Note: the PDK is modified. The flow below ran on IHP SG13G2 with a modified .lib file, in which the cells' delays, pin capacitances and power were randomly rescaled. The results are therefore not those of the original IHP SG13G2. The other PDK files (.lef, .gds, wire RC) are unchanged.

==> config.mk <==
export PLATFORM = ihp-sg13g2
export DESIGN_NAME = text_memory_loader_flat
export DESIGN_NICKNAME = d
export VERILOG_FILES = /design/src/rtl/text_memory_loader_if.sv /design/src/rtl/text_memory_loader.sv /design/src/flat_wrapper.sv
export SDC_FILE = /design/constraint.sdc
export NUM_CORES = 1
export LEC_CHECK = 0
export BUFFER_PORTS_ARGS = -buffer_cell sg13g2_buf_2
export CAP_MARGIN = 20
export CORE_UTILIZATION = 35
export DETAILED_ROUTE_END_ITERATION = 10
export GPL_TIMING_DRIVEN = 0
export LIB_FILES = /design/modified/sg13g2_stdcell_typ_1p20V_25C.lib
export SYNTH_ARGS = -nofsm -noshare
export SYNTH_HDL_FRONTEND = slang
export SYNTH_SLANG_ARGS = --single-unit
export TNS_END_PERCENT = 50
==> constraint.sdc <==
create_clock -name clock -period 1.19 [get_ports clock]
set_clock_uncertainty 0.05 [all_clocks]
set_input_delay 0.119 -clock clock [delete_from_list [all_inputs] [get_ports clock]]
set_output_delay 0.119 -clock clock [all_outputs]
set_load 0.05 [all_outputs]
==> src/rtl/text_memory_loader_if.sv <==
// text_memory_loader_if: host byte stream plus text memory write port and load status
//   master : loader side (consumes bytes, drives memory write port and status)
//   slave  : host/memory side
interface text_memory_loader_if #(
  parameter int ADDR_WIDTH = 14
);
  logic                  start;
  logic [ADDR_WIDTH:0]   load_words;
  logic                  byte_valid;
  logic [7:0]            byte_data;
  logic                  byte_ready;
  logic [ADDR_WIDTH-1:0] mem_address;
  logic [31:0]           mem_data;
  logic                  mem_write_enable;
  logic                  busy;
  logic                  done;
  modport master (
    input  start, load_words, byte_valid, byte_data,
    output byte_ready, mem_address, mem_data, mem_write_enable, busy, done
  );
  modport slave (
    output start, load_words, byte_valid, byte_data,
    input  byte_ready, mem_address, mem_data, mem_write_enable, busy, done
  );
endinterface

==> src/rtl/text_memory_loader.sv <==
// text_memory_loader: assembles a little-endian byte stream into 32-bit words and writes them to text memory
//   clock, reset : system clock, asynchronous active-high reset
//   bus          : start/load_words request, byte stream in, memory write port and busy/done status out
module text_memory_loader #(
  parameter int ADDR_WIDTH = 14
) (
  input logic clock,
  input logic reset,
  text_memory_loader_if.master bus
);
  localparam logic [1:0] IDLE = 2'd0, COLLECT = 2'd1, WRITE = 2'd2, FINISH = 2'd3;
  logic [1:0]            state, index;
  logic [ADDR_WIDTH:0]   count, target, count_next;
  logic [ADDR_WIDTH-1:0] address;
  logic [31:0]           data;
  // one bit wider than the address so a full-memory load still reaches its target
  assign count_next = count + 1'b1;
  always_ff @(posedge clock or posedge reset)
    if (reset) begin
      state   <= IDLE;
      index   <= '0;
      count   <= '0;
      target  <= '0;
      address <= '0;
      data    <= '0;
    end else case (state)
      IDLE: if (bus.start) begin
        target  <= bus.load_words;
        count   <= '0;
        address <= '0;
        index   <= '0;
        state   <= bus.load_words == '0 ? FINISH : COLLECT;
      end
      COLLECT: if (bus.byte_valid) begin
        data[{index, 3'b000} +: 8] <= bus.byte_data;
        index <= index + 1'b1;
        if (index == 2'd3) state <= WRITE;
      end
      WRITE: begin
        count   <= count_next;
        address <= address + 1'b1;
        index   <= '0;
        state   <= count_next == target ? FINISH : COLLECT;
      end
      FINISH: state <= IDLE;
    endcase
  assign bus.byte_ready       = state == COLLECT;
  assign bus.mem_write_enable = state == WRITE;
  assign bus.busy             = state == COLLECT || state == WRITE;
  assign bus.done             = state == FINISH;
  assign bus.mem_address      = address;
  assign bus.mem_data         = data;
endmodule

==> src/flat_wrapper.sv <==
// flat-port wrapper written by rule: the top's interface ports become plain ports
module text_memory_loader_flat 
#(
  parameter int ADDR_WIDTH = 14
)
  (clock, reset, bus_start, bus_load_words, bus_byte_valid, bus_byte_data, bus_byte_ready, bus_mem_address, bus_mem_data, bus_mem_write_enable, bus_busy, bus_done);
  text_memory_loader_if #(.ADDR_WIDTH(ADDR_WIDTH)) bus_i ();
  input logic clock;
  input logic reset;
  input wire logic [$bits(bus_i.start)-1:0] bus_start;
  input wire logic [$bits(bus_i.load_words)-1:0] bus_load_words;
  input wire logic [$bits(bus_i.byte_valid)-1:0] bus_byte_valid;
  input wire logic [$bits(bus_i.byte_data)-1:0] bus_byte_data;
  output wire logic [$bits(bus_i.byte_ready)-1:0] bus_byte_ready;
  output wire logic [$bits(bus_i.mem_address)-1:0] bus_mem_address;
  output wire logic [$bits(bus_i.mem_data)-1:0] bus_mem_data;
  output wire logic [$bits(bus_i.mem_write_enable)-1:0] bus_mem_write_enable;
  output wire logic [$bits(bus_i.busy)-1:0] bus_busy;
  output wire logic [$bits(bus_i.done)-1:0] bus_done;
  assign bus_i.start = bus_start;
  assign bus_i.load_words = bus_load_words;
  assign bus_i.byte_valid = bus_byte_valid;
  assign bus_i.byte_data = bus_byte_data;
  assign bus_byte_ready = bus_i.byte_ready;
  assign bus_mem_address = bus_i.mem_address;
  assign bus_mem_data = bus_i.mem_data;
  assign bus_mem_write_enable = bus_i.mem_write_enable;
  assign bus_busy = bus_i.busy;
  assign bus_done = bus_i.done;
  text_memory_loader #(.ADDR_WIDTH(ADDR_WIDTH)) u_core (.clock(clock), .reset(reset), .bus(bus_i));
endmodule
==> ihp-sg13g2_excerpts/config.mk <==
# Some lines of ihp-sg13g2/config.mk
# A value set with ?= is a default, which the design's own settings replace.
export DONT_USE_CELLS += \
sg13g2_lgcp_1 \
sg13g2_sighold \
sg13g2_slgcp_1 \
sg13g2_dfrbp_2
export IO_PLACER_V ?= Metal2
export IO_PLACER_H ?= Metal3
export CORE_MARGIN ?= 17.5
export PLACE_DENSITY ?= 0.65
export MIN_ROUTING_LAYER    ?= Metal2
export MAX_ROUTING_LAYER    ?= Metal5
==> ihp-sg13g2_excerpts/tech.lef <==
# Some lines of ihp-sg13g2/lef/sg13g2_tech.lef
LAYER Metal2
  TYPE ROUTING ;
  DIRECTION VERTICAL ;
  PITCH 0.48 ;
  WIDTH 0.20 ;
END Metal2
LAYER Metal3
  TYPE ROUTING ;
  DIRECTION HORIZONTAL ;
  PITCH 0.42 ;
  WIDTH 0.20 ;
END Metal3
LAYER Metal4
  TYPE ROUTING ;
  DIRECTION VERTICAL ;
  PITCH 0.48 ;
  WIDTH 0.20 ;
END Metal4
LAYER Metal5
  TYPE ROUTING ;
  DIRECTION HORIZONTAL ;
  PITCH 0.42 ;
  WIDTH 0.20 ;
END Metal5
# Some lines of ihp-sg13g2/lef/sg13g2_stdcell.lef
SITE CoreSite
  CLASS CORE ;
  SIZE 0.48 BY 3.78 ;
END CoreSite
==> ihp-sg13g2_excerpts/setRC.tcl <==
# Some lines of ihp-sg13g2/setRC.tcl
# Resistance in kohm and capacitance in pF, per um of wire. Final timing uses extracted values instead.
set_layer_rc -layer Metal2 -resistance 2.53519E-03 -capacitance 1.69121E-04
set_layer_rc -layer Metal3 -resistance 1.54329E-03 -capacitance 1.82832E-04
set_layer_rc -layer Metal4 -resistance 6.31424E-04 -capacitance 1.66454E-04
set_layer_rc -layer Metal5 -resistance 6.84051E-04 -capacitance 8.57431E-05
set_wire_rc -signal -resistance 2.07259E-03 -capacitance 1.73072E-04
set_wire_rc -clock -resistance 2.48603E-03 -capacitance 1.44812E-04
==> ihp-sg13g2_excerpts/modified/cells.lib <==
/* Modified .lib (not the original IHP SG13G2 values) */
/* An excerpt, not the whole library; the values are the modified ones that the flow read. It holds,
   for a selection of cell families, the type with the most instances after synthesis of run 1. Some
   cells of the worst setup path after synthesis of run 1 are included. Delay tables are given for
   some arcs of that path, cut to the rows and columns near its slews and loads. Of an arc's
   conditions, only those that set its delay on the path are kept. The other tables are samples, cut
   to their first index points. Everything else is left out. */
/* /design/modified/sg13g2_stdcell_typ_1p20V_25C.lib (modified) */
library (sg13g2_stdcell_typ_1p20V_25C) {
  delay_model : table_lookup;
  capacitive_load_unit (1,pf);
  leakage_power_unit : "1pW";
  time_unit : "1ns";
  voltage_unit : "1V";
  input_threshold_pct_fall : 50;
  input_threshold_pct_rise : 50;
  nom_voltage : 1.2;
  output_threshold_pct_fall : 50;
  output_threshold_pct_rise : 50;
  slew_lower_threshold_pct_fall : 20;
  slew_lower_threshold_pct_rise : 20;
  slew_upper_threshold_pct_fall : 80;
  slew_upper_threshold_pct_rise : 80;
  power_lut_template (POWER_7x7ds1) {
    variable_1 : input_transition_time;
    variable_2 : total_output_net_capacitance;
  }
  lu_table_template (TIMING_DELAY_7x7ds1) {
    variable_1 : input_net_transition;
    variable_2 : total_output_net_capacitance;
  }
  power_lut_template (passive_POWER_7x1ds1) {
    variable_1 : input_transition_time;
  }
  cell (sg13g2_a21o_1) {
    area : 12.7008;
    pin (X) {
      direction : "output";
      function : "((A1*A2)+B1)";
      timing () {
        related_pin : "A2";
        timing_sense : positive_unate;
        timing_type : combinational;
        when : "!B1";
        cell_rise (TIMING_DELAY_7x7ds1) {
          index_1 ("0.0186, 0.0966");
          index_2 ("0.001, 0.0234");
          values ( \
            "0.0474269, 0.0869557", \
            "0.0660302, 0.105796" \
          );
        }
      }
    }
    pin (A1) {
      direction : "input";
      capacitance : 0.00255453;
    }
    pin (A2) {
      direction : "input";
      capacitance : 0.0026389;
    }
    pin (B1) {
      direction : "input";
      capacitance : 0.00247373;
    }
  }
  cell (sg13g2_a21oi_1) {
    area : 9.072;
    cell_leakage_power : 66.3967;
    pin (Y) {
      direction : "output";
      function : "!((A1*A2)+B1)";
    }
    pin (A1) {
      direction : "input";
      capacitance : 0.00283308;
    }
    pin (A2) {
      direction : "input";
      capacitance : 0.00286652;
    }
    pin (B1) {
      direction : "input";
      capacitance : 0.00270559;
    }
  }
  cell (sg13g2_and2_1) {
    area : 9.072;
    cell_leakage_power : 56.4201;
    pin (X) {
      direction : "output";
      function : "(A*B)";
    }
    pin (A) {
      direction : "input";
      capacitance : 0.00251713;
    }
    pin (B) {
      direction : "input";
      capacitance : 0.00251076;
    }
  }
  cell (sg13g2_and3_1) {
    area : 12.7008;
    pin (X) {
      direction : "output";
      function : "(A*B*C)";
      timing () {
        related_pin : "C";
        timing_sense : positive_unate;
        timing_type : combinational;
        cell_rise (TIMING_DELAY_7x7ds1) {
          index_1 ("0.0186, 0.0966");
          index_2 ("0.001, 0.0234, 0.039");
          values ( \
            "0.099877, 0.172974, 0.215757", \
            "0.12804, 0.201771, 0.244458" \
          );
        }
      }
    }
    pin (A) {
      direction : "input";
      capacitance : 0.00251036;
    }
    pin (B) {
      direction : "input";
      capacitance : 0.00248927;
    }
    pin (C) {
      direction : "input";
      capacitance : 0.00249726;
    }
  }
  cell (sg13g2_buf_1) {
    area : 7.2576;
    cell_leakage_power : 44.1268;
    pin (X) {
      direction : "output";
      function : "A";
    }
    pin (A) {
      direction : "input";
      capacitance : 0.00176544;
    }
  }
  cell (sg13g2_buf_8) {
    area : 23.5872;
    pin (X) {
      direction : "output";
      function : "A";
      timing () {
        related_pin : "A";
        timing_sense : positive_unate;
        timing_type : combinational;
        cell_rise (TIMING_DELAY_7x7ds1) {
          index_1 ("0.0186, 0.0966, 0.174");
          index_2 ("0.001, 0.1872");
          values ( \
            "0.0508421, 0.117127", \
            "0.0852474, 0.152602", \
            "0.107631, 0.176773" \
          );
        }
      }
    }
    pin (A) {
      direction : "input";
      capacitance : 0.00668131;
    }
  }
  cell (sg13g2_dfrbpq_1) {
    area : 48.9888;
    cell_leakage_power : 183.786;
    pin (Q) {
      direction : "output";
      function : "IQ";
      timing () {
        related_pin : "CLK";
        timing_sense : non_unate;
        timing_type : rising_edge;
        cell_rise (TIMING_DELAY_7x7ds1) {
          index_1 ("0.0186, 0.0966");
          index_2 ("0.001, 0.0234");
          values ( \
            "0.0875347, 0.124071", \
            "0.108574, 0.145433" \
          );
        }
      }
    }
    pin (CLK) {
      direction : "input";
      capacitance : 0.00232653;
      internal_power () {
        rise_power (passive_POWER_7x1ds1) {
          index_1 ("0.0186, 0.0966");
          values ( \
            "0.0149132, 0.0143917" \
          );
        }
      }
    }
    pin (D) {
      direction : "input";
      capacitance : 0.00119248;
    }
    pin (RESET_B) {
      direction : "input";
      capacitance : 0.00427279;
    }
    ff (IQ,IQN) {
      clear : "RESET_B'";
      clocked_on : "CLK";
      next_state : "D";
    }
  }
  cell (sg13g2_inv_1) {
    area : 5.4432;
    cell_leakage_power : 35.2818;
    pin (Y) {
      direction : "output";
      function : "!(A)";
      timing () {
        related_pin : "A";
        timing_sense : negative_unate;
        timing_type : combinational;
        cell_rise (TIMING_DELAY_7x7ds1) {
          index_1 ("0.0186, 0.0966");
          index_2 ("0.001, 0.0234, 0.039");
          values ( \
            "0.0176856, 0.0730113, 0.110198", \
            "0.0342567, 0.109546, 0.148214" \
          );
        }
      }
    }
    pin (A) {
      direction : "input";
      capacitance : 0.00309685;
    }
  }
  cell (sg13g2_mux2_1) {
    area : 18.144;
    cell_leakage_power : 162.584;
    pin (X) {
      direction : "output";
      function : "(!S*A0)+(S*A1)";
      timing () {
        related_pin : "A0";
        timing_sense : positive_unate;
        timing_type : combinational;
        cell_rise (TIMING_DELAY_7x7ds1) {
          index_1 ("0.0186, 0.0966");
          index_2 ("0.001, 0.0234");
          values ( \
            "0.0754296, 0.142855", \
            "0.109336, 0.177079" \
          );
        }
      }
      internal_power () {
        related_pin : "S";
        rise_power (POWER_7x7ds1) {
          index_1 ("0.0186, 0.0966, 0.174");
          index_2 ("0.001, 0.0234");
          values ( \
            "0.0105291, 0.0109705", \
            "0.0104231, 0.0108422", \
            "0.0103869, 0.0107239" \
          );
        }
      }
    }
    pin (A0) {
      direction : "input";
      capacitance : 0.00316983;
    }
    pin (A1) {
      direction : "input";
      capacitance : 0.00328846;
    }
    pin (S) {
      direction : "input";
      capacitance : 0.00575735;
    }
  }
  cell (sg13g2_nand2_1) {
    area : 7.2576;
    cell_leakage_power : 58.4968;
    pin (Y) {
      direction : "output";
      function : "!(A*B)";
    }
    pin (A) {
      direction : "input";
      capacitance : 0.00294365;
    }
    pin (B) {
      direction : "input";
      capacitance : 0.00303768;
    }
  }
  cell (sg13g2_nand4_1) {
    area : 10.8864;
    pin (Y) {
      direction : "output";
      function : "!(A*B*C*D)";
      timing () {
        related_pin : "D";
        timing_sense : negative_unate;
        timing_type : combinational;
        cell_fall (TIMING_DELAY_7x7ds1) {
          index_1 ("0.0186, 0.0966");
          index_2 ("0.001, 0.0234");
          values ( \
            "0.0613877, 0.193059", \
            "0.0805076, 0.214589" \
          );
        }
      }
    }
    pin (A) {
      direction : "input";
      capacitance : 0.00292845;
    }
    pin (B) {
      direction : "input";
      capacitance : 0.00307055;
    }
    pin (C) {
      direction : "input";
      capacitance : 0.00308965;
    }
    pin (D) {
      direction : "input";
      capacitance : 0.00305933;
    }
  }
  cell (sg13g2_nor2_1) {
    area : 7.2576;
    cell_leakage_power : 53.9003;
    pin (Y) {
      direction : "output";
      function : "!(A+B)";
    }
    pin (A) {
      direction : "input";
      capacitance : 0.00316231;
    }
    pin (B) {
      direction : "input";
      capacitance : 0.00303582;
    }
  }
  cell (sg13g2_nor2_2) {
    area : 10.8864;
    pin (Y) {
      direction : "output";
      function : "!(A+B)";
      timing () {
        related_pin : "B";
        timing_sense : negative_unate;
        timing_type : combinational;
        cell_rise (TIMING_DELAY_7x7ds1) {
          index_1 ("0.0966, 0.174");
          index_2 ("0.001, 0.0234");
          values ( \
            "0.02734, 0.0706183", \
            "0.0329374, 0.0856549" \
          );
        }
      }
    }
    pin (A) {
      direction : "input";
      capacitance : 0.00603545;
    }
    pin (B) {
      direction : "input";
      capacitance : 0.00582849;
    }
  }
  cell (sg13g2_o21ai_1) {
    area : 9.072;
    cell_leakage_power : 98.7792;
    pin (Y) {
      direction : "output";
      function : "!((A1+A2)*B1)";
      timing () {
        related_pin : "A1";
        timing_sense : negative_unate;
        timing_type : combinational;
        cell_rise (TIMING_DELAY_7x7ds1) {
          index_1 ("0.0186, 0.0966, 0.174");
          index_2 ("0.001, 0.0234");
          values ( \
            "0.0461206, 0.154303", \
            "0.0657903, 0.176662", \
            "0.07858, 0.195798" \
          );
        }
      }
      internal_power () {
        related_pin : "B1";
        rise_power (POWER_7x7ds1) {
          index_1 ("0.0186, 0.0966");
          index_2 ("0.001, 0.0234");
          values ( \
            "0.00150174, 0.00195714", \
            "0.00136574, 0.00174785" \
          );
        }
      }
    }
    pin (A1) {
      direction : "input";
      capacitance : 0.00313554;
    }
    pin (A2) {
      direction : "input";
      capacitance : 0.00310676;
    }
    pin (B1) {
      direction : "input";
      capacitance : 0.00298496;
    }
  }
  cell (sg13g2_or2_1) {
    area : 9.072;
    cell_leakage_power : 86.1713;
    pin (X) {
      direction : "output";
      function : "(A+B)";
      timing () {
        related_pin : "A";
        timing_sense : positive_unate;
        timing_type : combinational;
        cell_rise (TIMING_DELAY_7x7ds1) {
          index_1 ("0.0186, 0.0966");
          index_2 ("0.001, 0.0234");
          values ( \
            "0.0434024, 0.0942026", \
            "0.0720184, 0.123222" \
          );
        }
      }
    }
    pin (A) {
      direction : "input";
      capacitance : 0.0025675;
    }
    pin (B) {
      direction : "input";
      capacitance : 0.002389;
    }
  }
  cell (sg13g2_xnor2_1) {
    area : 14.5152;
    cell_leakage_power : 122.703;
    pin (Y) {
      direction : "output";
      function : "!(A^B)";
      timing () {
        related_pin : "A";
        timing_sense : positive_unate;
        timing_type : combinational;
        when : "B";
        cell_rise (TIMING_DELAY_7x7ds1) {
          index_1 ("0.0186, 0.0966, 0.174");
          index_2 ("0.001, 0.0234");
          values ( \
            "0.0459426, 0.0887689", \
            "0.0654633, 0.10891", \
            "0.0788162, 0.122963" \
          );
        }
      }
    }
    pin (A) {
      direction : "input";
      capacitance : 0.00517205;
    }
    pin (B) {
      direction : "input";
      capacitance : 0.00468125;
    }
  }
}
Results with the modified .lib:
== Word-level counts from Yosys, hierarchy flattened ==
Index checks and enable logic that the tools add are counted.

* Register bits after elaboration: 80
* Input port bits: 27
* Word-level logic and storage cells: 44

* Add/subtract/negate cells: 4
* Eq/ne operators: 8
* Shift operators: 2
* Multiplexer cells: 14
* Reduce and logical (&&, ||, !) cells: 10

{| class="wikitable"
|+ Operators with widths
! kind !! number
|-
| bitwise mux 32 bit || 1
|-
| variable shift 8 x 7 -> 32 bit (first input constant) || 1
|-
| variable part select 8 x 7 -> 32 bit || 1
|-
| one-hot mux 15 bit (2 select lines) || 1
|-
| one-hot mux 14 bit (2 select lines) || 1
|-
| adder 15 x 1 -> 15 bit (second input constant) || 1
|-
| == test 15 bit || 1
|-
| logical NOT 15 bit || 1
|-
| 2-to-1 mux 15 bit || 1
|-
| adder 14 x 1 -> 14 bit (second input constant) || 1
|-
| 2-to-1 mux 14 bit || 1
|-
| 2-to-1 mux 2 bit || 7
|-
| one-hot mux 2 bit (4 select lines) || 1
|-
| negator 5 -> 7 bit || 1
|-
| == test 2 bit (second input constant) || 3
|-
| one-hot mux 2 bit (3 select lines) || 1
|-
| AND reduction 2 bit || 3
|-
| AND reduction 3 bit || 2
|-
| inequality test 2 bit (second input constant) || 2
|-
| nonzero test 3 bit || 1
|-
| adder 2 x 1 -> 2 bit (second input constant) || 1
|-
| == test 2 x 1 -> 1 bit (second input constant) || 1
|-
| logical NOT 2 bit || 1
|-
| inequality test 2 x 1 -> 1 bit (second input constant) || 1
|-
| other kinds (2) || 2
|}

== Logic depth before layout (Yosys ltp) ==
Gate-level depths: netlist of run 1.

* Depth after elaboration: 4
* Mapped depth: 8

== Worst setup path before layout of run 1 ==
No wires, ideal clock.

* Path type: register to register
* Start point: reg u_core.count[7]
* End point: reg u_core.state[1]
* Arrival: 0.762 ns
* Slack: 0.314 ns
* Cell stages (with the launch flop): 8
* Period minus slack after synthesis: 0.876 ns
* Cells stage by stage: dfrbpq_1 buf_8 nand4_1 nor2_2 and3_1 xnor2_1 and4_1 a21o_1

* Cells in the longest elaborated chain, start to end: 4

{| class="wikitable"
|+ Ends and longest elaborated chain
! item !! RTL line !! text
|-
| from (decl) || text_memory_loader.sv:13 || <nowiki>logic [ADDR_WIDTH:0] count, target, count_next;</nowiki>
|-
| from (signal assigned) || text_memory_loader.sv:40 || <nowiki>count <= count_next;</nowiki>
|-
| adder 15 x 1 -> 15 bit || text_memory_loader.sv:17 || <nowiki>assign count_next = count + 1'b1;</nowiki>
|-
| == test 15 bit || text_memory_loader.sv:43 || <nowiki>state <= count_next == target ? FINISH : COLLECT;</nowiki>
|-
| 2-to-1 mux 2 bit || text_memory_loader.sv:43 ||
|-
| one-hot mux 2 bit (4 select lines) || text_memory_loader.sv:26 || <nowiki>end else case (state)</nowiki>
|-
| to (signal assigned) || text_memory_loader.sv:32 || <nowiki>state <= bus.load_words == '0 ? FINISH : COLLECT;</nowiki>
|-
| to (signal assigned) || text_memory_loader.sv:43 ||
|-
| to (decl) || text_memory_loader.sv:12 || <nowiki>logic [1:0] state, index;</nowiki>
|}

No other way between the ends.
A chain may end at the register's enable or synchronous reset.

== Worst setup path after layout of run 1 ==
* Start point: reg u_core.state[0]
* End point: out bus_busy

* Cells in the longest elaborated chain, start to end: 2
* Elaborated cells on any way between the ends: 3
* Classes of those cells: 2 x eq/ne; 1 x reduce/logical

{| class="wikitable"
|+ Ends and longest elaborated chain
! item !! RTL line !! text
|-
| == test 2 x 1 -> 1 bit / == test 2 bit (equally long branches) || text_memory_loader.sv:49 || <nowiki>assign bus.busy = state == COLLECT || state == WRITE;</nowiki>
|-
| logical OR 1 bit * || text_memory_loader.sv:49 ||
|-
| to (decl) || flat_wrapper.sv:18 || <nowiki>output wire logic [$bits(bus_i.busy)-1:0] bus_busy;</nowiki>
|}

Every way passes the cells marked *; elsewhere a longest branch is shown, timed or not.

== The excerpt's cells in the synthesized netlist of run 1 ==
{| class="wikitable"
|+ Cells by type
! library cell !! number !! area (µm²)
|-
| dfrbpq_1 || 80 || 3919.1
|-
| mux2_1 || 52 || 943.5
|-
| o21ai_1 || 34 || 308.4
|-
| nor2_1 || 25 || 181.4
|-
| nand2_1 || 23 || 166.9
|-
| inv_1 || 18 || 98.0
|-
| xnor2_1 || 16 || 232.2
|-
| buf_1 || 14 || 101.6
|-
| a21oi_1 || 11 || 99.8
|-
| nand4_1 || 10 || 108.9
|-
| a21o_1 || 8 || 101.6
|-
| and2_1 || 6 || 54.4
|-
| buf_8 || 4 || 94.3
|-
| and3_1 || 2 || 25.4
|-
| or2_1 || 2 || 18.1
|-
| nor2_2 || 1 || 10.9
|-
| other types (16) || 78 || 856.1
|-
| total || 384 || 7320.8
|}

== Worst setup path after synthesis of run 1, arc by arc ==
No wires, ideal clock.

* Path type: register to register
* Clock arrival at the launching flip-flop: 0.0000 ns

{| class="wikitable"
|+ Arc by arc
! library cell !! arc !! edges !! slew at the input (ns) !! load (pF) !! cell delay (ns)
|-
| dfrbpq_1 || CLK->Q || rise->rise || 0.0000 || 0.0068 || 0.0920
|-
| buf_8 || A->X || rise->rise || 0.0221 || 0.0210 || 0.0595
|-
| nand4_1 || D->Y || rise->fall || 0.0220 || 0.0176 || 0.1601
|-
| nor2_2 || B->Y || fall->rise || 0.1660 || 0.0116 || 0.0569
|-
| and3_1 || C->X || rise->rise || 0.0475 || 0.0100 || 0.1398
|-
| xnor2_1 || A->Y || rise->rise || 0.0580 || 0.0025 || 0.0587
|-
| and4_1 || C->X || rise->rise || 0.0348 || 0.0027 || 0.1434
|-
| a21o_1 || A2->X || rise->rise || 0.0368 || 0.0012 || 0.0521
|}

* Arrival: 0.7624 ns
* Required time: 1.0766 ns
* Slack: 0.3142 ns

Results with the modified .lib:
==> impl_results.html, run 1 <==
<table>
<tr><th>Metric</th><th>Value</th></tr>
<tr><th colspan="2">Global routing</th></tr>
<tr><td>Total grt overflow</td><td>0</td></tr>
<tr><td>Antenna violations before repair</td><td>0</td></tr>
<tr><td>Overall fraction of global-route tracks in use</td><td>under 10%</td></tr>
<tr><td>Pin count of the biggest net entering global routing</td><td>17</td></tr>
<tr><td>First-pass GRT wire length</td><td>approximately 23 mm</td></tr>
<tr><td>Number of global-route vias before repair</td><td>approximately 3400</td></tr>
<tr><th colspan="2">Setup path</th></tr>
<tr><td>Length in cells of the worst reg-to-reg path</td><td>9</td></tr>
<tr><td>Endpoint of the most critical setup path</td><td>bus_busy</td></tr>
<tr><td>Register-to-register setup slack</td><td>0.10 ns</td></tr>
<tr><td>CP Data Required Time</td><td>between 1 and 1.5 ns</td></tr>
<tr><td>Cells along the critical path</td><td>nand2b_1 -&gt; buf_2 -&gt; buf_8 -&gt; buf_2 -&gt; buf_8 -&gt; nand2_1 -&gt; buf_4</td></tr>
<tr><td>Nature of the critical path endpoint</td><td>output pin</td></tr>
<tr><td>Top fanout value on the critical path</td><td>8</td></tr>
<tr><td>Kind of launch point of the worst setup path</td><td>flip-flop</td></tr>
<tr><td>Cell with the largest stage delay on the worst path</td><td>sg13g2_dfrbpq_1</td></tr>
<tr><td>CP Data Arrival Time</td><td>around 0.94 ns</td></tr>
<tr><td>Slowest Stage Delay on Critical Path</td><td>0.12 ns</td></tr>
<tr><td>R2r endpoint</td><td>u_core.state[1]</td></tr>
<tr><td>Critical Setup Path Class</td><td>reg2out</td></tr>
<tr><td>Critical path origin</td><td>u_core.state[0]</td></tr>
<tr><td>Launching point of the worst reg2reg path</td><td>u_core.count[0]</td></tr>
<tr><th colspan="2">Timing</th></tr>
<tr><td>Total count of max-transition violations in the final report</td><td>0</td></tr>
<tr><td>Min setup slack post-route</td><td>roughly 0.086 ns</td></tr>
<tr><td>Total of endpoints with negative setup slack in the final report</td><td>0</td></tr>
<tr><td>Minimum hold slack</td><td>0.00775 ns</td></tr>
<tr><td>Max-fanout violation count</td><td>1</td></tr>
<tr><td>Endpoints failing hold</td><td>0</td></tr>
<tr><td>Highest clock rate</td><td>roughly 910 MHz</td></tr>
<tr><td>Setup_tns</td><td>0 ns</td></tr>
<tr><td>Portion of the clock cycle consumed by the worst path in the final layout</td><td>between 90 and 100%</td></tr>
<tr><td>Relative slew slack</td><td>90.3%</td></tr>
<tr><td>Minimum clock period after layout</td><td>1.10 ns</td></tr>
<tr><td>Transition time at the pin with the least slew margin</td><td>between 0.2 and 0.25 ns</td></tr>
<tr><th colspan="2">Final layout</th></tr>
<tr><td>Register Area</td><td>a little under 4000 um^2</td></tr>
<tr><td>Area Overhead vs Synth</td><td>27.1%</td></tr>
<tr><td>Nets</td><td>549</td></tr>
<tr><td>Area taken by multi-input logic gates</td><td>slightly above 3000 um^2</td></tr>
<tr><td>N_diodes</td><td>0</td></tr>
<tr><td>Fraction of layout cells with a size suffix above 1</td><td>approximately a quarter</td></tr>
<tr><td>Number of filler cells placed in the layout</td><td>1169</td></tr>
<tr><th colspan="2">Clock tree</th></tr>
<tr><td>Number of clock sinks</td><td>80</td></tr>
<tr><td>Max Root-Sink Buffers</td><td>2</td></tr>
<tr><td>Clock latency at the later pin of the worst-skew pair</td><td>about 0.24 ns</td></tr>
<tr><td>CTS HTree Levels</td><td>4</td></tr>
<tr><td>Number of post-CTS setup repair buffers</td><td>0</td></tr>
<tr><td>Clock Root Buffer</td><td>sg13g2_buf_8</td></tr>
<tr><td>Number of clock buffers inserted by TritonCTS</td><td>17</td></tr>
<tr><td>Clock transition time at the flip-flop clock pins of the worst setup and hold paths</td><td>0.02 ns</td></tr>
<tr><td>CTS tree</td><td>done</td></tr>
<tr><th colspan="2">Placement</th></tr>
<tr><td>Placer's final routability congestion estimate</td><td>0.485</td></tr>
<tr><td>Buffers added on ports</td><td>76</td></tr>
<tr><td>Placement Setup Slack</td><td>-0.0757 ns</td></tr>
<tr><td>DPL Wire Length</td><td>about 11 mm</td></tr>
<tr><th colspan="2">Floorplanning</th></tr>
<tr><td>Starting density of the core</td><td>about 36%</td></tr>
<tr><td>TAP cells</td><td>0</td></tr>
<tr><td>Total number of placement rows</td><td>37</td></tr>
<tr><td>Die footprint</td><td>between 30000 and 40000 um^2</td></tr>
<tr><td>IO Count</td><td>77</td></tr>
<tr><td>Area of the core</td><td>approximately 20000 um^2</td></tr>
<tr><td>Die outline height</td><td>between 150 and 200 um</td></tr>
<tr><td>Overall die width</td><td>180 um</td></tr>
<tr><th colspan="2">Power and ir drop</th></tr>
<tr><td>Reported leakage power</td><td>approximately 320 nW</td></tr>
<tr><td>Combinational fraction of design power</td><td>roughly a quarter</td></tr>
<tr><td>Worst IR drop on VDD</td><td>between 20 and 30 mV</td></tr>
<tr><td>Proportion of power drawn by flip-flops and latches</td><td>53.1%</td></tr>
<tr><td>Clock power frac</td><td>about 22%</td></tr>
<tr><td>Net switching power</td><td>2.92 mW</td></tr>
<tr><td>Sw Share</td><td>approximately 22%</td></tr>
<tr><td>Pwr/cell area</td><td>1400 nW/um^2</td></tr>
<tr><td>Int Power</td><td>10.1 mW</td></tr>
<tr><th colspan="2">Synthesis</th></tr>
<tr><td>Cell area after technology mapping</td><td>roughly 7300 um^2</td></tr>
<tr><td>Flops &amp; latches, synth</td><td>80</td></tr>
<tr><td>Unique masters post-synth</td><td>32</td></tr>
<tr><td>Sequential-to-total area share from yosys stat</td><td>a little over half</td></tr>
<tr><td>Post-Synthesis Net Count</td><td>a little over 400</td></tr>
<tr><td>Yosys warnings</td><td>1</td></tr>
<tr><td>Average instance area after synthesis</td><td>19.1 um^2</td></tr>
<tr><td>Instance count of the mapped netlist</td><td>roughly 380</td></tr>
<tr><th colspan="2">Drt</th></tr>
<tr><td>Metal3 wire length</td><td>about 6.7 mm</td></tr>
<tr><td>Vias</td><td>3256</td></tr>
<tr><td>Final wirelength</td><td>between 15 and 20 mm</td></tr>
<tr><td>Number of DRC violations after detailed-routing iteration 0</td><td>~220</td></tr>
<tr><td>First-pass detailed-route iteration total</td><td>4</td></tr>
<tr><td>Metal4 Wirelength</td><td>about 170 um</td></tr>
<tr><td>Detailed-routing wirelength on Metal2</td><td>8.20 mm</td></tr>
<tr><td>DRC errors left</td><td>0</td></tr>
<tr><td>Wire length per cell</td><td>just under 30 um</td></tr>
<tr><td>Antenna Nets Post-Route</td><td>0</td></tr>
<tr><td>Vias/cell</td><td>~6.3</td></tr>
<tr><th colspan="2">Min path</th></tr>
<tr><td>Min-Delay Path Class</td><td>in2reg</td></tr>
<tr><th colspan="2">Job</th></tr>
<tr><td>Maximum capacitance violations</td><td>0</td></tr>
<tr><th colspan="2">Status</th></tr>
<tr><td>Failing checks</td><td>max-fanout violations</td></tr>
<tr><td>Result of the run</td><td>complete, but fails checks</td></tr>
</table>
[cells in the mapped netlist]
cell type | n | area share [%]
sg13g2_nand4_1 | 10 | 1.5
sg13g2_buf_1 | 14 | 1.4
sg13g2_nor3_1 | 13 | 1.6
sg13g2_nand2_2 | 1 | 0.15
sg13g2_inv_1 | 18 | 1.3
sg13g2_mux2_1 | 52 | 13
sg13g2_and2_1 | 6 | 0.74
sg13g2_nand2b_1 | 9 | 1.1
sg13g2_dfrbpq_1 | 80 | 54
sg13g2_and4_1 | 1 | 0.20
sg13g2_a21oi_1 | 11 | 1.4
sg13g2_nand3_1 | 9 | 1.1
sg13g2_buf_4 | 2 | 0.40
sg13g2_a21o_1 | 8 | 1.4
sg13g2_a22oi_1 | 7 | 1.0
sg13g2_or4_1 | 1 | 0.20
sg13g2_nor2_1 | 25 | 2.5
sg13g2_nor4_1 | 7 | 1.0
sg13g2_xnor2_1 | 16 | 3.2
sg13g2_nor4_2 | 1 | 0.30
sg13g2_buf_2 | 4 | 0.50
sg13g2_buf_8 | 4 | 1.3
sg13g2_or2_1 | 2 | 0.25
sg13g2_and3_1 | 2 | 0.35
sg13g2_o21ai_1 | 34 | 4.2
sg13g2_a221oi_1 | 2 | 0.40
sg13g2_nand2_1 | 23 | 2.3
sg13g2_nor2_2 | 1 | 0.15
sg13g2_nand3b_1 | 3 | 0.52
sg13g2_nor3_2 | 3 | 0.67
sg13g2_nor2b_1 | 7 | 0.87
sg13g2_xor2_1 | 8 | 1.6
[per-stage QoR]
stage	util, %	cells	total power, mW	cell area [um^2]
detailed placement	40.7	485	10.2	8190
global route	46.2	520	13.5	9300
finish	46.2	520	13.1	9300
CTS	45.9	518	13.1	9240
floorplan	-	384	9.19	7320
global placement	39.8	460	10.1	8010
[sequential cells by signal, indices dropped and copies added, names as in the netlist]
name                    flops
u_core.index                2
u_core.state                2
u_core.target              15
u_core.bus.mem_address     14
u_core.bus.mem_data        32
u_core.count               15
[power by group through the flow]
stage          clock network [mW]  logic (mW)  registers [mW]
5_1_grt                      3.06        3.42            7.03
6_report                     2.91        3.22            6.94
3_5_place_dp                    0        3.17            6.98
4_1_cts                      2.96        3.23            6.95
3_3_place_gp                    0        3.11            6.95
2_1_floorplan                   0        1.39            7.81
[area by class of cell]
type	count	share of cell area, %
Buffer	24	2.85
Clock buffer	17	8.06
Inverter	18	1.09
Multi-Input combinational cell	262	32.8
Sequential cell	80	42.1
Timing Repair Buffer	119	13.1
[worst min path at each step]
| stage | depth (start not counted) | slack [ns] | to | start |
|---|---|---|---|---|
| 6_report | 2 | 0.008 | u_core.target[4] | bus_load_words[4] |
| 5_1_grt | 2 | 0.002 | u_core.target[14] | bus_load_words[14] |
| 4_1_cts | 2 | 0.0008 | u_core.bus.mem_data[10] | bus_byte_data[2] |
| 3_5_place_dp | 1 | 0.11 | u_core.bus.mem_address[13] | u_core.bus.mem_address[13] |
| 3_3_place_gp | 1 | 0.11 | u_core.bus.mem_address[12] | u_core.bus.mem_address[12] |
| 2_1_floorplan | 2 | 0.12 | u_core.count[11] | u_core.count[11] |
[cells by family (layout without fill, tap and decap cells)]
kind of cell / count (synthesis) / after routing / synth area share [%]
compound gates: 62 / 62 / 8.40
xor+xnor: 24 / 24 / 4.76
mux: 52 / 52 / 12.9
buf+inv: 42 / 178 / 4.91
flops: 80 / 80 / 53.5
simple gates: 124 / 124 / 15.5
[per-layer routing]
layer | global-route usage, % | share of wire [%] | vias up
Metal5 | 0 | 0 | -
Metal2 | 16.5 | 54 | 1529
Metal1 | - | - | 1676
Metal4 | 0 | 1.1 | 0
Metal3 | 10.1 | 44 | 51
[placed cells by master, fill, tap and decap left out, drive strengths merged]
cell type	Yosys	routed
buf	24	142
dfrbpq	80	80
mux2	52	52
o21ai	34	34
nor2	26	26
nand2	24	24
dlygate4sd3	0	18
inv	18	18
xnor2	16	16
nor3	16	16
a21oi	11	11
nand4	10	10
nand2b	9	9
nand3	9	9
a21o	8	8
xor2	8	8
nor4	8	8
a22oi	7	7
nor2b	7	7
and2	6	6
nand3b	3	3
or2	2	2
and3	2	2
a221oi	2	2
and4	1	1
or4	1	1
[timing repair]
item,CTS,global route
endpoints found under the setup margin,18,13
gates resized for setup,10,7
hold buffers,16,2
pin swaps,0,1
hold endpoints to repair,21,3
[critical path: cells and delay by family (launching register included)]
family / cells / cell delay (ns)
buffers and inverters: 5 / 0.46
AND/OR/NAND/NOR: 2 / 0.11
flip-flops: 1 / 0.12
(Power assumes the default switching activity.)
==> inputs of run 2 (changes only) <==
--- a/config.mk
+++ b/config.mk
@@ -5,12 +5,16 @@
 export SDC_FILE = /design/constraint.sdc
 export NUM_CORES = 1
 export LEC_CHECK = 0
+export ABC_AREA = 1
 export BUFFER_PORTS_ARGS = -buffer_cell sg13g2_buf_2
 export CAP_MARGIN = 20
+export CELL_PAD_IN_SITES_DETAIL_PLACEMENT = 1
+export CELL_PAD_IN_SITES_GLOBAL_PLACEMENT = 1
 export CORE_UTILIZATION = 35
 export DETAILED_ROUTE_END_ITERATION = 10
 export GPL_TIMING_DRIVEN = 0
 export LIB_FILES = /design/modified/sg13g2_stdcell_typ_1p20V_25C.lib
+export PLACE_DENSITY_LB_ADDON = 0.1
 export SYNTH_ARGS = -nofsm -noshare
 export SYNTH_HDL_FRONTEND = slang
 export SYNTH_SLANG_ARGS = --single-unit
Results with the modified .lib:
==> impl_results.html, run 2 <==
<table>
<tr><th>Metric</th><th>Value</th></tr>
<tr><th colspan="2">Synthesis</th></tr>
<tr><td>Average instance area after synthesis</td><td>16.1 um^2 (-15%)</td></tr>
<tr><td>Dominant cell by count in the synthesized netlist</td><td>sg13g2_nor2_1</td></tr>
<tr><td>Post-Synthesis Net Count</td><td>452 (+10%)</td></tr>
<tr><td>Most common library cells after synthesis</td><td>sg13g2_nor2_1, sg13g2_dfrbpq_1, sg13g2_inv_1</td></tr>
<tr><td>Yosys warnings</td><td>1 (unchanged)</td></tr>
<tr><td>Flops &amp; latches, synth</td><td>80 (unchanged)</td></tr>
<tr><td>Sequential-to-total area share from yosys stat</td><td>57.2% (+3.7 points)</td></tr>
<tr><td>Leading area contributor after synthesis</td><td>sg13g2_dfrbpq_1</td></tr>
<tr><td>Instance count of the mapped netlist</td><td>425 (+11%)</td></tr>
<tr><td>Biggest area contributors in the synthesized netlist</td><td>sg13g2_dfrbpq_1, sg13g2_nor2_1, sg13g2_a21oi_1, sg13g2_inv_1, sg13g2_nand2_1</td></tr>
<tr><td>Leading register cell type out of synthesis</td><td>sg13g2_dfrbpq_1</td></tr>
<tr><td>Cell area after technology mapping</td><td>6850 um^2 (-6.5%)</td></tr>
<tr><td>Unique masters post-synth</td><td>22 (-31%)</td></tr>
<tr><td>Share of the synthesized area in the top cell type</td><td>57.2% (+3.7 points)</td></tr>
<tr><th colspan="2">Clock tree</th></tr>
<tr><td>Number of clock buffers inserted by TritonCTS</td><td>17 (unchanged)</td></tr>
<tr><td>CTS tree</td><td>done</td></tr>
<tr><td>Number of clock sinks</td><td>80 (unchanged)</td></tr>
<tr><td>Number of post-CTS setup repair buffers</td><td>0 (unchanged)</td></tr>
<tr><td>Clock Root Buffer</td><td>sg13g2_buf_8</td></tr>
<tr><td>CTS HTree Levels</td><td>4 (unchanged)</td></tr>
<tr><td>Clock latency at the later pin of the worst-skew pair</td><td>0.24 ns (about the same)</td></tr>
<tr><td>Clock transition time at the flip-flop clock pins of the worst setup and hold paths</td><td>0.02 ns (about the same)</td></tr>
<tr><td>Max Root-Sink Buffers</td><td>2 (unchanged)</td></tr>
<tr><th colspan="2">Placement</th></tr>
<tr><td>Placed cell area</td><td>7710 um^2 (-6.0%)</td></tr>
<tr><td>DPL Wire Length</td><td>12.1 mm (+6.6%)</td></tr>
<tr><td>Placer's final routability congestion estimate</td><td>0.516 (+6.3%)</td></tr>
<tr><td>Buffers added on ports</td><td>76 (unchanged)</td></tr>
<tr><th colspan="2">Power and ir drop</th></tr>
<tr><td>Reported leakage power</td><td>280 nW (-14%)</td></tr>
<tr><td>Worst IR drop on VDD</td><td>16.5 mV (-44%)</td></tr>
<tr><td>Total power consumption of the routed design</td><td>13.3 mW (+1.7%)</td></tr>
<tr><td>Int Power</td><td>10.0 mW (-1.4%)</td></tr>
<tr><td>Net switching power</td><td>3.29 mW (+12%)</td></tr>
<tr><td>Clock power frac</td><td>22.1% (-0.2 points)</td></tr>
<tr><td>Sw Share</td><td>24.7% (+2.4 points)</td></tr>
<tr><td>Combinational fraction of design power</td><td>25.3% (+0.7 points)</td></tr>
<tr><td>Pwr/cell area</td><td>1510 nW/um^2 (+7.7%)</td></tr>
<tr><td>Proportion of power drawn by flip-flops and latches</td><td>52.6% (-0.5 points)</td></tr>
<tr><th colspan="2">Floorplanning</th></tr>
<tr><td>Total number of placement rows</td><td>36 (-2.7%)</td></tr>
<tr><td>Die footprint</td><td>30600 um^2 (-5.2%)</td></tr>
<tr><td>IO Count</td><td>77 (unchanged)</td></tr>
<tr><td>TAP cells</td><td>0 (unchanged)</td></tr>
<tr><td>Overall die width</td><td>175 um (-2.6%)</td></tr>
<tr><td>Die outline height</td><td>175 um (-2.6%)</td></tr>
<tr><td>Starting density of the core</td><td>36.1% (-0.20 points)</td></tr>
<tr><td>Area of the core</td><td>18900 um^2 (-5.9%)</td></tr>
<tr><th colspan="2">Drt</th></tr>
<tr><td>Detailed-routing wirelength on Metal2</td><td>8.80 mm (+7.3%)</td></tr>
<tr><td>Antenna Nets Post-Route</td><td>0 (unchanged)</td></tr>
<tr><td>Final wirelength</td><td>15.5 mm (+2.9%)</td></tr>
<tr><td>Vias</td><td>3177 (-2.4%)</td></tr>
<tr><td>DRC errors left</td><td>0 (unchanged)</td></tr>
<tr><td>Wire length per cell</td><td>27.7 um (-4.3%)</td></tr>
<tr><td>Metal3 wire length</td><td>6.68 mm (about the same)</td></tr>
<tr><td>Metal4 Wirelength</td><td>10 um (-94%)</td></tr>
<tr><td>Highest routed layer</td><td>Metal4</td></tr>
<tr><td>Number of DRC violations after detailed-routing iteration 0</td><td>110 (-51%)</td></tr>
<tr><td>First-pass detailed-route iteration total</td><td>4 (unchanged)</td></tr>
<tr><td>Vias/cell</td><td>5.68 (-9.2%)</td></tr>
<tr><th colspan="2">Setup path</th></tr>
<tr><td>Top fanout value on the critical path</td><td>7 (-1)</td></tr>
<tr><td>Nature of the critical path endpoint</td><td>output pin</td></tr>
<tr><td>CP Data Required Time</td><td>1.02 ns (about the same)</td></tr>
<tr><td>Kind of launch point of the worst setup path</td><td>flip-flop</td></tr>
<tr><td>CP Data Arrival Time</td><td>0.92 ns (-0.02 ns)</td></tr>
<tr><td>Register-to-register setup slack</td><td>0.11 ns (about the same)</td></tr>
<tr><td>Critical Setup Path Class</td><td>reg2out</td></tr>
<tr><th colspan="2">Job</th></tr>
<tr><td>Maximum capacitance violations</td><td>0 (unchanged)</td></tr>
<tr><th colspan="2">Global routing</th></tr>
<tr><td>Antenna violations before repair</td><td>0 (unchanged)</td></tr>
<tr><td>Overall fraction of global-route tracks in use</td><td>7.14% (+0.64 points)</td></tr>
<tr><td>Pin count of the biggest net entering global routing</td><td>17 (unchanged)</td></tr>
<tr><td>Number of global-route vias before repair</td><td>3550 (+4.8%)</td></tr>
<tr><td>First-pass GRT wire length</td><td>24.1 mm (+4.3%)</td></tr>
<tr><td>Total grt overflow</td><td>0 (unchanged)</td></tr>
<tr><th colspan="2">Timing</th></tr>
<tr><td>Portion of the clock cycle consumed by the worst path in the final layout</td><td>91.3% (-1.5 points)</td></tr>
<tr><td>Minimum clock period after layout</td><td>1.09 ns (-0.0182 ns)</td></tr>
<tr><td>Endpoints failing hold</td><td>0 (unchanged)</td></tr>
<tr><td>Relative slew slack</td><td>91.1% (+0.77 points)</td></tr>
<tr><td>Max-fanout violation count</td><td>1 (unchanged)</td></tr>
<tr><td>Total count of max-transition violations in the final report</td><td>0 (unchanged)</td></tr>
<tr><td>Transition time at the pin with the least slew margin</td><td>0.224 ns (-0.0194 ns)</td></tr>
<tr><td>Highest clock rate</td><td>921 MHz (+1.7%)</td></tr>
<tr><td>Total of endpoints with negative setup slack in the final report</td><td>0 (unchanged)</td></tr>
<tr><td>Setup repair after global routing missed its margin</td><td>false</td></tr>
<tr><th colspan="2">Final layout</th></tr>
<tr><td>Flip-flop count of the largest register after layout</td><td>32 (unchanged)</td></tr>
<tr><td>Final Core Density</td><td>46.4% (+0.18 points)</td></tr>
<tr><td>Total non-filler cell area in the finished layout</td><td>8780 um^2 (-5.6%)</td></tr>
<tr><td>N_diodes</td><td>0 (unchanged)</td></tr>
<tr><td>Fraction of layout cells with a size suffix above 1</td><td>20.4% (-2.9 points)</td></tr>
<tr><td>Highest-count cells in the layout ignoring fill and taps</td><td>sg13g2_nor2_1, sg13g2_dfrbpq_1, sg13g2_buf_2</td></tr>
<tr><td>Area Overhead vs Synth</td><td>28.3%</td></tr>
<tr><td>Nets</td><td>588 (+7.1%)</td></tr>
<tr><th colspan="2">Min path</th></tr>
<tr><td>Min-Delay Path Class</td><td>in2reg</td></tr>
<tr><th colspan="2">Status</th></tr>
<tr><td>Failing checks</td><td>max-fanout violations</td></tr>
<tr><td>Result of the run</td><td>complete, but fails checks</td></tr>
</table>
## run 2: area by class of cell
class	instances	area, um^2
plain buffers	12	131
clock buffers	17	749
fillers	1282	10200
inverters	62	339
multi-input cells	271	2470
flip-flops and latches	80	3920
repair buffers	117	1170
## run 2: timing repair
action                                  CTS  global route
resized for setup                         5             5
endpoints found under the hold margin    22             2
endpoints found under the setup margin   17            11
hold buffers                             16             2
## run 2: cell families after synthesis
kind of cell,synth area share (%)
xor gates and xnor gates,3.18
buffers and inverters,6.81
DFF,57.2
and+or+nand+nor,20.3
muxes,1.85
AOI/OAI and AO/OA,10.6
## run 2: worst max-delay path, cell delays in order, from the launching register on
cell             delay (ns)
sg13g2_dfrbpq_1        0.11
sg13g2_inv_1           0.07
sg13g2_nand2_2         0.11
sg13g2_inv_1           0.11
sg13g2_buf_2           0.14
sg13g2_buf_4           0.13
## run 2: final timing paths
check	start	endpoint	cells past startpoint
max in group asynchronous	reset	u_core.bus.mem_address[4]	5
min in group asynchronous	reset	u_core.bus.mem_data[6]	3
worst max register to register	u_core.state[1]	u_core.target[1]	10
worst min-delay path	bus_byte_data[2]	u_core.bus.mem_data[26]	3
worst min register to register	u_core.bus.mem_data[8]	u_core.bus.mem_data[8]	2
worst max-delay path	u_core.state[0]	bus_mem_write_enable	5
## run 2: per-layer routing
layer / track usage, % / vias up
Metal1: - / 1711
Metal2: 18.4 / 1458
Metal3: 11.0 / 8
Metal4: 0 / 0
Metal5: 0 / -
## run 2: power groups by stage
| stage | registers, mW | logic, mW | clock network (mW) |
|---|---|---|---|
| after floorplan | 7.89 | 1.32 | 0 |
| after global placement | 7.02 | 3.18 | 0 |
| after detailed placement | 7.02 | 3.34 | 0 |
| after CTS | 7.00 | 3.39 | 2.99 |
| after global routing | 7.07 | 3.68 | 3.09 |
| final | 6.99 | 3.36 | 2.94 |
## run 2: through the flow
step	hold slack (ns)	cells	worst slack [ns]	TNS [ns]
after CTS	0.000610	557	0.0110	0
after global routing	0.00383	559	0.000975	0
after detailed placement	0.103	524	-0.337	-3.58
final	0.0110	559	0.104	0
after global placement	0.103	501	0.0563	0
after floorplan	0.116	425	0.243	0
==> inputs of run 3 (changes only) <==
--- a/config.mk
+++ b/config.mk
@@ -11,10 +11,12 @@
 export CELL_PAD_IN_SITES_DETAIL_PLACEMENT = 1
 export CELL_PAD_IN_SITES_GLOBAL_PLACEMENT = 1
 export CORE_UTILIZATION = 35
+export CTS_CLUSTER_DIAMETER = 150
 export DETAILED_ROUTE_END_ITERATION = 10
 export GPL_TIMING_DRIVEN = 0
 export LIB_FILES = /design/modified/sg13g2_stdcell_typ_1p20V_25C.lib
-export PLACE_DENSITY_LB_ADDON = 0.1
+export PLACE_DENSITY = 0.67
+export RECOVER_POWER = 25
 export SYNTH_ARGS = -nofsm -noshare
 export SYNTH_HDL_FRONTEND = slang
 export SYNTH_SLANG_ARGS = --single-unit
Results with the modified .lib:
==> impl_results.html, run 3 (same netlist as run 2, synthesis figures left out) <==
<table>
<tr><th>Metric</th><th>Value</th></tr>
<tr><th colspan="2">Global routing</th></tr>
<tr><td>Number of global-route vias before repair</td><td>3556 (+0.17%)</td></tr>
<tr><td>Overall fraction of global-route tracks in use</td><td>7.23% (+0.093 points)</td></tr>
<tr><td>First-pass GRT wire length</td><td>24.7 mm (+2.4%)</td></tr>
<tr><td>Total grt overflow</td><td>0 (unchanged)</td></tr>
<tr><td>Pin count of the biggest net entering global routing</td><td>17 (unchanged)</td></tr>
<tr><td>Antenna violations before repair</td><td>0 (unchanged)</td></tr>
<tr><th colspan="2">Setup path</th></tr>
<tr><td>CP Data Required Time</td><td>1.31 ns (+0.29 ns)</td></tr>
<tr><td>Critical Setup Path Class</td><td>reg2reg</td></tr>
<tr><td>CP Data Arrival Time</td><td>1.22 ns (+0.30 ns)</td></tr>
<tr><td>Top fanout value on the critical path</td><td>8 (+1)</td></tr>
<tr><td>Nature of the critical path endpoint</td><td>flip-flop</td></tr>
<tr><td>Kind of launch point of the worst setup path</td><td>flip-flop</td></tr>
<tr><th colspan="2">Timing</th></tr>
<tr><td>Transition time at the pin with the least slew margin</td><td>0.203 ns (-0.0206 ns)</td></tr>
<tr><td>Portion of the clock cycle consumed by the worst path in the final layout</td><td>92.3% (+1.1 points)</td></tr>
<tr><td>Max-fanout violation count</td><td>1 (unchanged)</td></tr>
<tr><td>Minimum clock period after layout</td><td>1.10 ns (+0.0128 ns)</td></tr>
<tr><td>Endpoints failing hold</td><td>0 (unchanged)</td></tr>
<tr><td>Setup repair after global routing missed its margin</td><td>false</td></tr>
<tr><td>Min setup slack post-route</td><td>0.0912 ns (-0.0128 ns)</td></tr>
<tr><td>Total of endpoints with negative setup slack in the final report</td><td>0 (unchanged)</td></tr>
<tr><td>Highest clock rate</td><td>910 MHz (-1.2%)</td></tr>
<tr><td>Relative slew slack</td><td>91.9% (+0.82 points)</td></tr>
<tr><td>Setup_tns</td><td>0 ns (unchanged)</td></tr>
<tr><td>Total count of max-transition violations in the final report</td><td>0 (unchanged)</td></tr>
<tr><th colspan="2">Final layout</th></tr>
<tr><td>Fraction of layout cells with a size suffix above 1</td><td>19.0% (-1.4 points)</td></tr>
<tr><td>Area Overhead vs Synth</td><td>28.8%</td></tr>
<tr><td>Nets</td><td>593 (+0.85%)</td></tr>
<tr><td>Area taken by multi-input logic gates</td><td>2470 um^2 (-0.15%)</td></tr>
<tr><td>Total non-filler cell area in the finished layout</td><td>8820 um^2 (+0.43%)</td></tr>
<tr><td>Number of filler cells placed in the layout</td><td>1288 (+0.47%)</td></tr>
<tr><td>Final Core Density</td><td>46.6% (+0.20 points)</td></tr>
<tr><td>Most frequent standard cell in the layout excluding fill and tap cells</td><td>sg13g2_nor2_1</td></tr>
<tr><td>Highest-count cells in the layout ignoring fill and taps</td><td>sg13g2_nor2_1, sg13g2_dfrbpq_1, sg13g2_buf_2</td></tr>
<tr><td>Post-route non-filler standard cell count</td><td>564 (+0.89%)</td></tr>
<tr><td>Flip-flop count of the largest register after layout</td><td>32 (unchanged)</td></tr>
<tr><td>N_diodes</td><td>0 (unchanged)</td></tr>
<tr><td>Register Area</td><td>3920 um^2 (unchanged)</td></tr>
<tr><th colspan="2">Floorplanning</th></tr>
<tr><td>Die footprint</td><td>30600 um^2 (unchanged)</td></tr>
<tr><td>TAP cells</td><td>0 (unchanged)</td></tr>
<tr><td>Starting density of the core</td><td>36.1% (unchanged)</td></tr>
<tr><td>Total number of placement rows</td><td>36 (unchanged)</td></tr>
<tr><td>Die outline height</td><td>175 um (unchanged)</td></tr>
<tr><td>IO Count</td><td>77 (unchanged)</td></tr>
<tr><td>Area of the core</td><td>18900 um^2 (unchanged)</td></tr>
<tr><td>Overall die width</td><td>175 um (unchanged)</td></tr>
<tr><th colspan="2">Placement</th></tr>
<tr><td>Placement Setup Slack</td><td>-0.272 ns (+0.0650 ns)</td></tr>
<tr><td>DPL Wire Length</td><td>12.4 mm (+2.7%)</td></tr>
<tr><td>Placed insts</td><td>526 (+0.38%)</td></tr>
<tr><td>Placed cell area</td><td>7720 um^2 (+0.19%)</td></tr>
<tr><td>Placer's final routability congestion estimate</td><td>0.545 (+5.8%)</td></tr>
<tr><td>Buffers added on ports</td><td>76 (unchanged)</td></tr>
<tr><th colspan="2">Job</th></tr>
<tr><td>Maximum capacitance violations</td><td>0 (unchanged)</td></tr>
<tr><th colspan="2">Min path</th></tr>
<tr><td>Min-Delay Path Class</td><td>in2reg</td></tr>
<tr><th colspan="2">Clock tree</th></tr>
<tr><td>Max Root-Sink Buffers</td><td>2 (unchanged)</td></tr>
<tr><td>Clock Root Buffer</td><td>sg13g2_buf_8</td></tr>
<tr><td>CTS tree</td><td>done</td></tr>
<tr><td>Clock latency at the later pin of the worst-skew pair</td><td>0.24 ns (about the same)</td></tr>
<tr><td>Number of post-CTS setup repair buffers</td><td>0 (unchanged)</td></tr>
<tr><td>Number of clock buffers inserted by TritonCTS</td><td>17 (unchanged)</td></tr>
<tr><td>Clock transition time at the flip-flop clock pins of the worst setup and hold paths</td><td>0.02 ns (about the same)</td></tr>
<tr><td>Number of clock sinks</td><td>80 (unchanged)</td></tr>
<tr><td>CTS HTree Levels</td><td>4 (unchanged)</td></tr>
<tr><th colspan="2">Drt</th></tr>
<tr><td>Vias/cell</td><td>5.75 (+1.1%)</td></tr>
<tr><td>Number of DRC violations after detailed-routing iteration 0</td><td>77 (-30%)</td></tr>
<tr><td>DRC errors left</td><td>0 (unchanged)</td></tr>
<tr><td>Wire length per cell</td><td>28.0 um (+0.96%)</td></tr>
<tr><td>Final wirelength</td><td>15.8 mm (+1.9%)</td></tr>
<tr><td>Vias</td><td>3242 (+2.0%)</td></tr>
<tr><td>First-pass detailed-route iteration total</td><td>4 (unchanged)</td></tr>
<tr><td>Antenna Nets Post-Route</td><td>0 (unchanged)</td></tr>
<tr><th colspan="2">Power and ir drop</th></tr>
<tr><td>Worst IR drop on VDD</td><td>18.2 mV (+10%)</td></tr>
<tr><td>Reported leakage power</td><td>278 nW (-0.95%)</td></tr>
<tr><td>Pwr/cell area</td><td>1510 nW/um^2 (-0.32%)</td></tr>
<tr><th colspan="2">Status</th></tr>
<tr><td>Result of the run</td><td>complete, but fails checks</td></tr>
<tr><td>Failing checks</td><td>max-fanout violations</td></tr>
</table>
[run 3: changes by cell type in the layout (fill, tap and decap cells not counted)]
cell and change:
sg13g2_buf_1 +8, sg13g2_buf_2 -4, sg13g2_buf_4 -2, sg13g2_dlygate4sd3_1 +3, sg13g2_nor2_1 +1, sg13g2_nor2_2 -1
[run 3: critical path, cell delays in order (launching register included)]
cell             delay, ns
sg13g2_dfrbpq_1       0.14
sg13g2_nor3_1         0.04
sg13g2_nor2_2         0.10
sg13g2_inv_1          0.06
sg13g2_buf_2          0.12
sg13g2_nor2_1         0.04
sg13g2_buf_2          0.09
sg13g2_buf_4          0.13
sg13g2_buf_2          0.09
sg13g2_buf_2          0.12
sg13g2_o21ai_1        0.05
[run 3: cell type report]
type,count,area share (%)
flip-flops and latches,80,44.4
multi-input cells,271,28.0
repair buffers,122,13.8
clock buffers,17,8.49
inverters,62,3.85
plain buffers,12,1.46
[run 3: stage by stage]
step	total power, mW	hold slack, ns
6_report	13.3	0.0170
5_1_grt	13.9	0.00918
4_1_cts	13.4	0.00253
3_5_place_dp	10.4	0.102
3_3_place_gp	10.2	0.0991
2_1_floorplan	9.21	0.116
[run 3: per-layer routing]
| layer | track usage (%) | wire (um) | up-vias |
|---|---|---|---|
| Metal1 | - | - | 1710 |
| Metal2 | 17.3 | 8180 | 1501 |
| Metal3 | 12.1 | 7380 | 31 |
| Metal4 | 0.103 | 218 | 0 |
| Metal5 | 0 | 0 | - |
[run 3: what timing repair did]
action / in CTS / in global routing
setup endpoints to repair: 17 / 9
hold buffers: 20 / 1
resized for setup: 5 / 2
hold endpoints to repair: 30 / 1
[run 3: final timing paths]
path                       cells after the start  slack, ns                   endpoint                 startpoint
max                                           10       0.09           u_core.target[1]            u_core.state[1]
min                                            2       0.02          u_core.target[14]         bus_load_words[14]
max reg2reg                                   10       0.09           u_core.target[1]            u_core.state[1]
min reg2reg                                    2       0.11  u_core.bus.mem_address[2]  u_core.bus.mem_address[2]
max in group asynchronous                      5       0.50  u_core.bus.mem_address[0]                      reset
min in group asynchronous                      3       0.11           u_core.target[1]                      reset
[run 3: where the power goes]
part	internal, mW	total [mW]	switching (mW)
logic	1.13	3.35	2.23
registers	6.65	7.01	0.360
clock network	2.19	2.94	0.744
total	9.97	13.3	3.33
